File: src/rtl/noc_pkg.sv
// ============================================================================
// Module : noc_pkg
// Brief  : Shared types, port indices and route function for the NoC route stage.
//          Route order is selected by the RC_YX_ORDER_EN macro (XY when undefined).
// Rev    : 1.0  initial release
// ============================================================================
`default_nettype none

package noc_pkg;

  typedef enum logic [1:0] {
    FT_HEAD     = 2'b00,
    FT_BODY     = 2'b01,
    FT_TAIL     = 2'b10,
    FT_HEADTAIL = 2'b11
  } flit_type_e;

  localparam int P_N       = 0;
  localparam int P_E       = 1;
  localparam int P_S       = 2;
  localparam int P_W       = 3;
  localparam int P_L       = 4;
  localparam int NUM_PORTS = 5;

  // Coordinates are zero-extended to this width so one function serves any X_W/Y_W up to 16.
  localparam int COORD_W = 16;

  typedef logic [COORD_W-1:0]   coord_t;
  typedef logic [NUM_PORTS-1:0] port_oh_t;

  typedef struct packed {
    coord_t x;
    coord_t y;
  } mesh_addr_t;

  function automatic port_oh_t route_calc(input mesh_addr_t dest, input mesh_addr_t own);
    port_oh_t p;
    p = '0;
`ifdef RC_YX_ORDER_EN
    if (dest.y > own.y)      p[P_N] = 1'b1;
    else if (dest.y < own.y) p[P_S] = 1'b1;
    else if (dest.x > own.x) p[P_E] = 1'b1;
    else if (dest.x < own.x) p[P_W] = 1'b1;
    else                     p[P_L] = 1'b1;
`else
    if (dest.x > own.x)      p[P_E] = 1'b1;
    else if (dest.x < own.x) p[P_W] = 1'b1;
    else if (dest.y > own.y) p[P_N] = 1'b1;
    else if (dest.y < own.y) p[P_S] = 1'b1;
    else                     p[P_L] = 1'b1;
`endif
    return p;
  endfunction

endpackage

`default_nettype wire

File: src/rtl/noc_route_compute_if.sv
// ============================================================================
// Module : noc_route_compute_if
// Brief  : Flit in/out handshake bundle around the route-computation stage.
// Rev    : 1.0  initial release
// ============================================================================
`default_nettype none

interface noc_route_compute_if
  import noc_pkg::*;
#(
  parameter int DATA_W = 32
);

  logic                 in_valid;
  logic [1:0]           in_type;
  logic [DATA_W-1:0]    in_data;
  logic                 in_ready;
  logic                 out_valid;
  logic [1:0]           out_type;
  logic [DATA_W-1:0]    out_data;
  logic [NUM_PORTS-1:0] out_port;
  logic                 out_ready;

  // master: the surrounding buffer/allocator; slave: the route stage itself
  modport master (
    output in_valid, in_type, in_data, out_ready,
    input  in_ready, out_valid, out_type, out_data, out_port
  );

  modport slave (
    input  in_valid, in_type, in_data, out_ready,
    output in_ready, out_valid, out_type, out_data, out_port
  );

endinterface

`default_nettype wire

File: src/rtl/noc_route_compute.sv
// ============================================================================
// Module : noc_route_compute
// Brief  : Wormhole route-computation stage with one-cycle registered output.
//          Define RC_YX_ORDER_EN for YX dimension order (default XY).
// Rev    : 1.0  initial release
// ============================================================================
`default_nettype none

module noc_route_compute
  import noc_pkg::*;
#(
  parameter int X_W    = 4,
  parameter int Y_W    = 4,
  parameter int DATA_W = 32
) (
  input  wire logic           clk,
  input  wire logic           rst_n,
  input  wire logic [X_W-1:0] own_x_i,
  input  wire logic [Y_W-1:0] own_y_i,
  noc_route_compute_if.slave  flit_if,
  output logic                err_o
);

  typedef enum logic [0:0] {
    S_IDLE   = 1'b0,
    S_ACTIVE = 1'b1
  } state_e;

  state_e            state_q;
  port_oh_t          lock_q;
  port_oh_t          out_port_q;
  logic              out_valid_q;
  logic [1:0]        out_type_q;
  logic [DATA_W-1:0] out_data_q;
  logic              err_q;

  flit_type_e in_type;
  mesh_addr_t dest_addr;
  mesh_addr_t own_addr;
  port_oh_t   route_d;
  logic       in_ready;
  logic       accept;

  assign in_type  = flit_type_e'(flit_if.in_type);
  assign in_ready = !out_valid_q || flit_if.out_ready;
  assign accept   = flit_if.in_valid && in_ready;

  always_comb begin
    dest_addr.x = COORD_W'(flit_if.in_data[X_W-1:0]);
    dest_addr.y = COORD_W'(flit_if.in_data[X_W+Y_W-1:X_W]);
    own_addr.x  = COORD_W'(own_x_i);
    own_addr.y  = COORD_W'(own_y_i);
    route_d     = route_calc(dest_addr, own_addr);
  end

  always_ff @(posedge clk or negedge rst_n) begin
    if (!rst_n) begin
      state_q     <= S_IDLE;
      lock_q      <= '0;
      out_port_q  <= '0;
      out_valid_q <= 1'b0;
      out_type_q  <= '0;
      out_data_q  <= '0;
      err_q       <= 1'b0;
    end else begin
      err_q <= 1'b0;
      if (flit_if.out_ready) begin
        out_valid_q <= 1'b0;
      end
      if (accept) begin
        case (state_q)
          S_IDLE: begin
            case (in_type)
              FT_HEAD: begin
                lock_q      <= route_d;
                out_port_q  <= route_d;
                out_valid_q <= 1'b1;
                out_type_q  <= flit_if.in_type;
                out_data_q  <= flit_if.in_data;
                state_q     <= S_ACTIVE;
              end
              FT_HEADTAIL: begin
                out_port_q  <= route_d;
                out_valid_q <= 1'b1;
                out_type_q  <= flit_if.in_type;
                out_data_q  <= flit_if.in_data;
              end
              // Orphan BODY/TAIL: consume and drop so the input buffer cannot stall
              default: begin
                err_q <= 1'b1;
              end
            endcase
          end
          default: begin
            out_port_q  <= lock_q;
            out_valid_q <= 1'b1;
            out_type_q  <= flit_if.in_type;
            out_data_q  <= flit_if.in_data;
            if (in_type == FT_HEAD || in_type == FT_HEADTAIL) begin
              err_q <= 1'b1;
            end
            if (in_type == FT_TAIL || in_type == FT_HEADTAIL) begin
              state_q <= S_IDLE;
            end
          end
        endcase
      end
    end
  end

  assign flit_if.in_ready  = in_ready;
  assign flit_if.out_valid = out_valid_q;
  assign flit_if.out_type  = out_type_q;
  assign flit_if.out_data  = out_data_q;
  assign flit_if.out_port  = out_port_q;
  assign err_o             = err_q;

endmodule

`default_nettype wire

File: src/flat_wrapper.sv
// flat-port wrapper written by rule: the top's interface ports become plain ports
module noc_route_compute_flat import noc_pkg::*;
#(
  parameter int X_W    = 4,
  parameter int Y_W    = 4,
  parameter int DATA_W = 32
)
  (clk, rst_n, own_x_i, own_y_i, err_o, flit_if_in_valid, flit_if_in_type, flit_if_in_data, flit_if_out_ready, flit_if_in_ready, flit_if_out_valid, flit_if_out_type, flit_if_out_data, flit_if_out_port);
  noc_route_compute_if #(.DATA_W(DATA_W)) flit_if_i ();
  input  wire logic clk;
  input  wire logic rst_n;
  input  wire logic [X_W-1:0] own_x_i;
  input  wire logic [Y_W-1:0] own_y_i;
  output logic err_o;
  input wire logic [$bits(flit_if_i.in_valid)-1:0] flit_if_in_valid;
  input wire logic [$bits(flit_if_i.in_type)-1:0] flit_if_in_type;
  input wire logic [$bits(flit_if_i.in_data)-1:0] flit_if_in_data;
  input wire logic [$bits(flit_if_i.out_ready)-1:0] flit_if_out_ready;
  output wire logic [$bits(flit_if_i.in_ready)-1:0] flit_if_in_ready;
  output wire logic [$bits(flit_if_i.out_valid)-1:0] flit_if_out_valid;
  output wire logic [$bits(flit_if_i.out_type)-1:0] flit_if_out_type;
  output wire logic [$bits(flit_if_i.out_data)-1:0] flit_if_out_data;
  output wire logic [$bits(flit_if_i.out_port)-1:0] flit_if_out_port;
  assign flit_if_i.in_valid = flit_if_in_valid;
  assign flit_if_i.in_type = flit_if_in_type;
  assign flit_if_i.in_data = flit_if_in_data;
  assign flit_if_i.out_ready = flit_if_out_ready;
  assign flit_if_in_ready = flit_if_i.in_ready;
  assign flit_if_out_valid = flit_if_i.out_valid;
  assign flit_if_out_type = flit_if_i.out_type;
  assign flit_if_out_data = flit_if_i.out_data;
  assign flit_if_out_port = flit_if_i.out_port;
  noc_route_compute #(.X_W(X_W), .Y_W(Y_W), .DATA_W(DATA_W)) u_core (.clk(clk), .rst_n(rst_n), .own_x_i(own_x_i), .own_y_i(own_y_i), .flit_if(flit_if_i), .err_o(err_o));
endmodule
File: config.mk
export PLATFORM = asap7
export DESIGN_NAME = noc_route_compute_flat
export DESIGN_NICKNAME = d
export VERILOG_FILES = /design/src/rtl/noc_pkg.sv /design/src/rtl/noc_route_compute_if.sv /design/src/rtl/noc_route_compute.sv /design/src/flat_wrapper.sv
export SDC_FILE = /design/constraint.sdc
export NUM_CORES = 1
export LEC_CHECK = 0
export BUFFER_PORTS_ARGS = -buffer_cell BUFx2_ASAP7_75t_R
export CAP_MARGIN = 25
export CORE_ASPECT_RATIO = 2
export CORE_MARGIN = 1
export CORE_UTILIZATION = 30
export CORNER = TC
export DETAILED_ROUTE_END_ITERATION = 8
export GPL_TIMING_DRIVEN = 0
export PLACE_DENSITY = 0.63
export SYNTH_ARGS = -nofsm -noshare
export SYNTH_HDL_FRONTEND = slang
export SYNTH_SLANG_ARGS = --single-unit
File: constraint.sdc
# times in ps, capacitances in fF
create_clock -name clk -period 216 [get_ports clk]
set_input_delay 21.6 -clock clk [delete_from_list [all_inputs] [get_ports clk]]
set_output_delay 21.6 -clock clk [all_outputs]
set_load 3 [all_outputs]
==> reports/summary.txt, run 1 <==
RUN STATUS
------------------------------------------------------------------------------------------------------
Status                                                                                    finished, violations left
Violated checks                                                                           negative setup slack

DETAILED ROUTING
------------------------------------------------------------------------------------------------------
Final WL                                                                                        832 um
M4 WL                                                                                            41 um
Routed M3 length                                                                                469 um
Wire length per cell                                                                           1.53 um
Iteration count of the initial detailed-routing pass                                                 2
Vias                                                                                             2,682
Iteration-0 DRC count of the detailed router                                                        40
DRC violation count after routing                                                                    0
Count of antenna-violating nets left after detailed routing                                          0
Routed length on M2                                                                             270 um
DR vias/cell                                                                                      4.92

POWER
------------------------------------------------------------------------------------------------------
Power per Cell Area                                                                       17,300 mW/mm2
VDD IR-drop max                                                                                4.25 mV
Leakage power summed over all cells                                                          0.0401 uW
Post-layout power                                                                               934 uW

YOSYS
------------------------------------------------------------------------------------------------------
Synthesis Warnings                                                                                   1
Cell taking the most area after synthesis                                                  DFFASRHQNx1
Syn_area_per_cell                                                                            0.145 um2
Async S/R FF share, synth                                                                         100%
Top FF cell, synth                                                                         DFFASRHQNx1
Sequential area share after synthesis                                                            49.8%
Area of the mapped netlist                                                                    35.8 um2
Synthesized instance count                                                                         247
Post-synth cell types                                                                               28
Fraction of synthesized cell area taken by the top area cell type                                49.8%
Leading cell types by count after synthesis                                               INVx1, DFFASRHQNx1, AND2x2, AO21x1, AO21x2
Cell types occupying the most area after synthesis                                        DFFASRHQNx1, AND2x2, INVx1, AO21x2, AO21x1
Top-count cell post-synth                                                                        INVx1
Count of state elements after synthesis                                                             47

STA
------------------------------------------------------------------------------------------------------
Top achievable clock speed                                                                    4300 MHz
Max Slew Vio Count                                                                                   0
RSZ-0062 raised after global routing                                                               yes
Slew at the pin closest to its max-slew limit                                                   211 ps
Final hold violations                                                                                0
Period Utilization, post-route                                                                    108%
Worst hold margin                                                                              2.77 ps
Max transition margin                                                                            34.1%
Final setup slack of the worst path                                                           -16.6 ps
Final setup violation count                                                                         28
Final setup skew                                                                               2.51 ps
Clock period minus worst slack                                                                  233 ps

WORST SETUP PATH
------------------------------------------------------------------------------------------------------
Category of the critical setup timing path                                                flop to flop
Flop-to-flop setup slack                                                                        -17 ps
Capture point of the worst reg-to-reg path                                                u_core.lock_q[1]$_DFFE_PN0P_
Worst r2r path cells                                                                                 7
Nature of the critical path startpoint                                                            flop
Endpoint required time on the critical path                                                     258 ps
WP data arrival                                                                                 274 ps
Category of the worst setup path capture point                                                    flop
Maximum fanout along the worst path                                                                  6
Worst reg2reg startpoint                                                                  u_core.state_q$_DFFE_PN0P_

JOB
------------------------------------------------------------------------------------------------------
Maximum Capacitance Violations                                                                       0

GRT
------------------------------------------------------------------------------------------------------
First-pass GRT wire length                                                                     1330 um
Number of global-route vias before repair                                                        2,795
Largest net degree at the start of global routing                                                   48
Total congestion overflow after global routing                                                       0
GR Util All Layers                                                                               6.23%

CLOCK NETWORK
------------------------------------------------------------------------------------------------------
Clock insertion delay at the later pin of the skew report                                        57 ps
TritonCTS Sinks                                                                                     47
Clock tree root driver cell                                                                      BUFx4
Maximum clock insertion buffer count                                                                 2
CTS HTree Levels                                                                                     2
Clock transition at the register clock pins on the worst setup and hold paths after CTS          27 ps
CTS tree                                                                                         built
Number of buffers created by CTS                                                                     5

PLACEMENT
------------------------------------------------------------------------------------------------------
Placed wire-length estimate                                                                     628 um
Routability Congestion                                                                           0.507
Quantity of I/O buffers inserted on ports                                                           87
Area after detailed placement                                                                 48.6 um2

WORST HOLD PATH
------------------------------------------------------------------------------------------------------
Hold worst-path end                                                                       u_core.flit_if.out_data[5]$_DFFE_PN0P_
Hold path cells                                                                                      3
Class of the tightest hold or removal check                                               primary input to flop
Hold Path Origin                                                                          flit_if_in_data[5]

DIE
------------------------------------------------------------------------------------------------------
Standard-cell rows                                                                                  56
Area of the die                                                                                170 um2
Die width                                                                                      9.72 um
Starting density of the core                                                                     30.9%
Core area                                                                                      116 um2
Height of the chip                                                                             17.4 um
Number of top-level pins                                                                            88

FINAL LAYOUT
------------------------------------------------------------------------------------------------------
Fill cell count                                                                                    629
Reg area                                                                                      17.8 um2
Final design area excluding fillers                                                           53.9 um2
Synthesis-to-layout area growth                                                                  50.5%
Number of antenna cells inserted                                                                     0
Area used by multi-input combinational logic                                                  15.5 um2
Finished Core Util                                                                               46.5%
Final nets                                                                                         478
Fraction of layout instances using a drive strength above 1                                      54.7%

==> through the flow <==
step	worst slack [ps]	TNS, ps	instances
floorplan	-13.5	-193	293
global placement	-26.9	-767	492
detailed placement	-28.8	-835	492
CTS	-14.4	-133	537
global route	-23.9	-345	545
finish	-16.6	-123	545
==> repair_timing <==
item                                   in CTS  in global routing
gates cloned                                4                  0
resized for setup                          15                  5
setup endpoints to repair                  44                 34
setup buffers                               7                  2
hold buffers                               27                  6
pin swaps                                   4                  9
endpoints found under the hold margin      27                  7
==> final cells by class <==
cell class / count / share of cell area, %
plain buffers: 10 / 3.00
clock inverters: 1 / 0.162
inverters: 50 / 4.25
well taps: 112 / 6.06
multi-input cells: 138 / 28.7
flip-flops and latches: 47 / 33.1
tie cells: 47 / 3.82
repair buffers: 133 / 19.4
clock buffers: 7 / 1.46
==> worst max path at each step <==
stage	from	slack, ps	endpoint	depth (start not counted)
2_1_floorplan	u_core.state_q$_DFFE_PN0P_	-14	u_core.lock_q[1]$_DFFE_PN0P_	7
6_report	u_core.state_q$_DFFE_PN0P_	-17	u_core.lock_q[1]$_DFFE_PN0P_	7
4_1_cts	u_core.state_q$_DFFE_PN0P_	-14	u_core.lock_q[1]$_DFFE_PN0P_	7
3_5_place_dp	u_core.flit_if.out_valid$_DFF_PN0_	-29	u_core.flit_if.out_data[28]$_DFFE_PN0P_	6
5_1_grt	u_core.flit_if.out_valid$_DFF_PN0_	-24	u_core.flit_if.out_port[4]$_DFFE_PN0P_	7
3_3_place_gp	u_core.flit_if.out_valid$_DFF_PN0_	-27	u_core.flit_if.out_data[29]$_DFFE_PN0P_	6
==> logic make-up after synthesis <==
group,after synthesis,share of synthesized area (%)
buffers and inverters,61,10.9
DFF,47,49.8
and+or+nand+nor,61,15.2
other,1,0.122
adders and majority gates,2,0.733
xor gates and xnor gates,10,4.48
AOI/OAI and AO/OA,65,18.7
==> layout by cell type (no fill, tap or decap), types with 5 or more instances in the layout <==
cell / synthesis / layout
AND2x2: 35 / 11
AND2x4: 0 / 24
AO21x1: 21 / 21
AO21x2: 20 / 20
BUFx2: 3 / 122
BUFx3: 2 / 8
BUFx4: 0 / 5
BUFx6f: 3 / 8
DFFASRHQNx1: 47 / 47
INVx1: 49 / 49
NAND2x1: 8 / 7
OA21x2: 11 / 11
OAI21x1: 6 / 6
OR3x1: 5 / 5
TIEHIx1: 1 / 47
XNOR2x2: 9 / 9
==> registers in the layout, summed over array words and instances (netlist names) <==
register / cells
u_core.state_q: 1
u_core.flit_if.out_data: 32
u_core.flit_if.out_port: 5
u_core.lock_q: 5
u_core.flit_if.out_type: 2
u_core.err_o: 1
u_core.flit_if.out_valid: 1
==> power by group <==
group	switching (uW)	leakage, uW	total [uW]	internal [uW]
Combinational	209	0.0308	429	220
Clock	83.6	0.00107	152	68.2
Sequential	31.0	0.00819	353	322
Total	324	0.0401	934	610
==> worst max-delay path, stage by stage (launching register included) <==
cell and delay (ps):
DFFASRHQNx1 62, BUFx12 29, INVx8 7, OR2x2 22, OR3x1 33, BUFx6f 25, OR2x2 24, OAI22x1 14
==> metal layers <==
metal  track usage (%)  vias up  share of wire (%)
M4                1.67       57                4.9
M5                2.90        0                6.0
M2                11.0     1420                 32
M3                14.5      119                 56
M6                   0        0                  0
M7                   0        -                  0
M1                   -     1086                  -
Power figures use the tool's default switching activity.
==> inputs of run 2 (changes only) <==
CELL_PAD_IN_SITES_DETAIL_PLACEMENT = 1   (was default)
CELL_PAD_IN_SITES_GLOBAL_PLACEMENT = 1   (was default)
PLACE_DENSITY = 0.74   (was 0.63)
RECOVER_POWER = 50   (was default)
SKIP_CTS_REPAIR_TIMING = 1   (was default)
==> reports/summary.txt, run 2 (synthesis results as in run 1) <==
RUN STATUS
------------------------------------------------------------------------------------------------------
Status                                                                                    finished, violations left
Violated checks                                                                           negative hold slack, negative setup slack

DETAILED ROUTING
------------------------------------------------------------------------------------------------------
Iteration-0 DRC count of the detailed router                                                        34
DRC violation count after routing                                                                    0
Iteration count of the initial detailed-routing pass                                                 3
DR vias/cell                                                                                      5.04
Final WL                                                                                        895 um
Wire length per cell                                                                           1.64 um
Count of antenna-violating nets left after detailed routing                                          0
Vias                                                                                             2,757

WORST SETUP PATH
------------------------------------------------------------------------------------------------------
Flop-to-flop setup slack                                                                        -21 ps
Setup crit end                                                                            u_core.lock_q[1]$_DFFE_PN0P_
Worst reg2reg startpoint                                                                  u_core.flit_if.out_valid$_DFF_PN0_
Capture point of the worst reg-to-reg path                                                u_core.lock_q[1]$_DFFE_PN0P_
Crit-path cells                                                                           OAI21x1 > BUFx3 > OR3x1 > BUFx6f > OR2x2 > OAI22x1
Launching instance or port of the critical path                                           u_core.flit_if.out_valid$_DFF_PN0_
Critical Path Max Stage Delay                                                                    68 ps
Nature of the critical path startpoint                                                            flop
WP data arrival                                                                                 277 ps
Endpoint required time on the critical path                                                     256 ps
Category of the worst setup path capture point                                                    flop
Worst r2r path cells                                                                                 6
Category of the critical setup timing path                                                flop to flop
Critical-path cell with the highest stage delay                                            DFFASRHQNx1
Maximum fanout along the worst path                                                                  5

CLOCK NETWORK
------------------------------------------------------------------------------------------------------
Clock insertion delay at the later pin of the skew report                                        58 ps
CTS tree                                                                                         built
Number of buffers created by CTS                                                                     5
Clock transition at the register clock pins on the worst setup and hold paths after CTS          27 ps
Clock tree root driver cell                                                                      BUFx4
CTS HTree Levels                                                                                     2
TritonCTS Sinks                                                                                     47
Maximum clock insertion buffer count                                                                 2

PLACEMENT
------------------------------------------------------------------------------------------------------
Quantity of I/O buffers inserted on ports                                                           87
Placed wire-length estimate                                                                     667 um
Area after detailed placement                                                                 48.6 um2
Routability Congestion                                                                           0.506
Placed cell count                                                                                  492

FINAL LAYOUT
------------------------------------------------------------------------------------------------------
Final design area excluding fillers                                                           54.2 um2
Number of antenna cells inserted                                                                     0
Finished Core Util                                                                               46.8%
Most frequent standard cell in the layout excluding fill and tap cells                           BUFx2
Most frequent cells in the layout                                                         BUFx2, INVx1, DFFASRHQNx1, TIEHIx1, AND2x4
Final Non-Filler Cells                                                                             547
Final nets                                                                                         480
Fill cell count                                                                                    822
Number of flip-flops under the largest register name                                                32
Fraction of layout instances using a drive strength above 1                                      54.7%
Synthesis-to-layout area growth                                                                  51.5%

GRT
------------------------------------------------------------------------------------------------------
Number of global-route vias before repair                                                        2,716
Total congestion overflow after global routing                                                       0
Largest net degree at the start of global routing                                                   48
First-pass GRT wire length                                                                     1310 um
GR Util All Layers                                                                               6.15%

POWER
------------------------------------------------------------------------------------------------------
Power per Cell Area                                                                       17,300 mW/mm2
Post-layout power                                                                               940 uW
Leakage power summed over all cells                                                          0.0409 uW
VDD IR-drop max                                                                                3.94 mV

STA
------------------------------------------------------------------------------------------------------
RSZ-0062 raised after global routing                                                               yes
Top achievable clock speed                                                                    4220 MHz
Worst hold margin                                                                             -4.77 ps
Max transition margin                                                                            32.8%
Final setup skew                                                                               3.18 ps
Max Slew Vio Count                                                                                   0
Final setup violation count                                                                         35
Final hold violations                                                                                2
Period Utilization, post-route                                                                    110%
Accumulated negative setup slack                                                               -419 ps
Clock period minus worst slack                                                                  237 ps
Slew at the pin closest to its max-slew limit                                                   215 ps
Final setup slack of the worst path                                                           -21.1 ps

WORST HOLD PATH
------------------------------------------------------------------------------------------------------
Class of the tightest hold or removal check                                               primary input to asynchronous set/reset pin

DIE
------------------------------------------------------------------------------------------------------
Number of top-level pins                                                                            88
Height of the chip                                                                             17.4 um
Starting density of the core                                                                     30.9%
Area of the die                                                                                170 um2
Standard-cell rows                                                                                  56
Die width                                                                                      9.72 um
Core area                                                                                      116 um2

JOB
------------------------------------------------------------------------------------------------------
Maximum Capacitance Violations                                                                       0

[run 2: report_power, final]
| part | total (uW) | leakage, uW | switching, uW | internal (uW) |
|---|---|---|---|---|
| Sequential | 353 | 0.00819 | 30.2 | 322 |
| Clock | 150 | 0.00107 | 87.6 | 62.8 |
| Combinational | 437 | 0.0316 | 213 | 224 |
[run 2: area by class of cell]
class                      count  area, um2  area share, %
multi-input combinational    138       15.4           28.4
buffer                        11       1.98           3.66
tap                          112       3.27           6.02
timing repair buffer         134       10.5           19.4
clock buffer                   6      0.685           1.26
sequential                    47       17.8           32.9
clock inverter                 2      0.190          0.350
inverter                      50       2.29           4.22
tie                           47       2.06           3.79
[run 2: routing by layer]
metal / wire length (um) / share of wire, % / GRT usage, % / vias to the layer above
M7: 0 / 0 / 0 / -
M6: 0 / 0 / 0 / 0
M5: 70 / 7.8 / 4.55 / 0
M4: 43 / 4.8 / 1.48 / 58
M3: 507 / 57 / 13.7 / 125
M2: 273 / 31 / 10.3 / 1484
M1: - / - / - / 1090
[run 2: worst min path at each step]
stage | slack (ps) | end | start | cells after the start
after CTS | -12 | u_core.flit_if.out_data[1]$_DFFE_PN0P_ | flit_if_in_data[1] | 2
after floorplan | 0.4 | u_core.err_o$_DFF_PN0_ | rst_n | 0
after global placement | 56 | u_core.lock_q[1]$_DFFE_PN0P_ | u_core.lock_q[1]$_DFFE_PN0P_ | 1
after global routing | -0.5 | u_core.flit_if.out_data[15]$_DFFE_PN0P_ | rst_n | 1
final | -5 | u_core.flit_if.out_data[15]$_DFFE_PN0P_ | rst_n | 1
after detailed placement | 57 | u_core.flit_if.out_data[1]$_DFFE_PN0P_ | flit_if_in_data[1] | 2
[run 2: critical path: cells and delay by family, from the launching register on]
kind	cells	cell delay (ps)
flip-flops	1	68
AND/OR/NAND/NOR	2	59
buffers and inverters	2	52
AO/OA/AOI/OAI	2	39
[run 2: through the flow]
stage          hold WS [ps]  worst slack [ps]
2_1_floorplan         0.437             -13.5
3_3_place_gp           56.0             -24.3
3_5_place_dp           57.2             -28.3
4_1_cts               -12.4             -31.8
5_1_grt              -0.495             -26.4
6_report              -4.77             -21.1
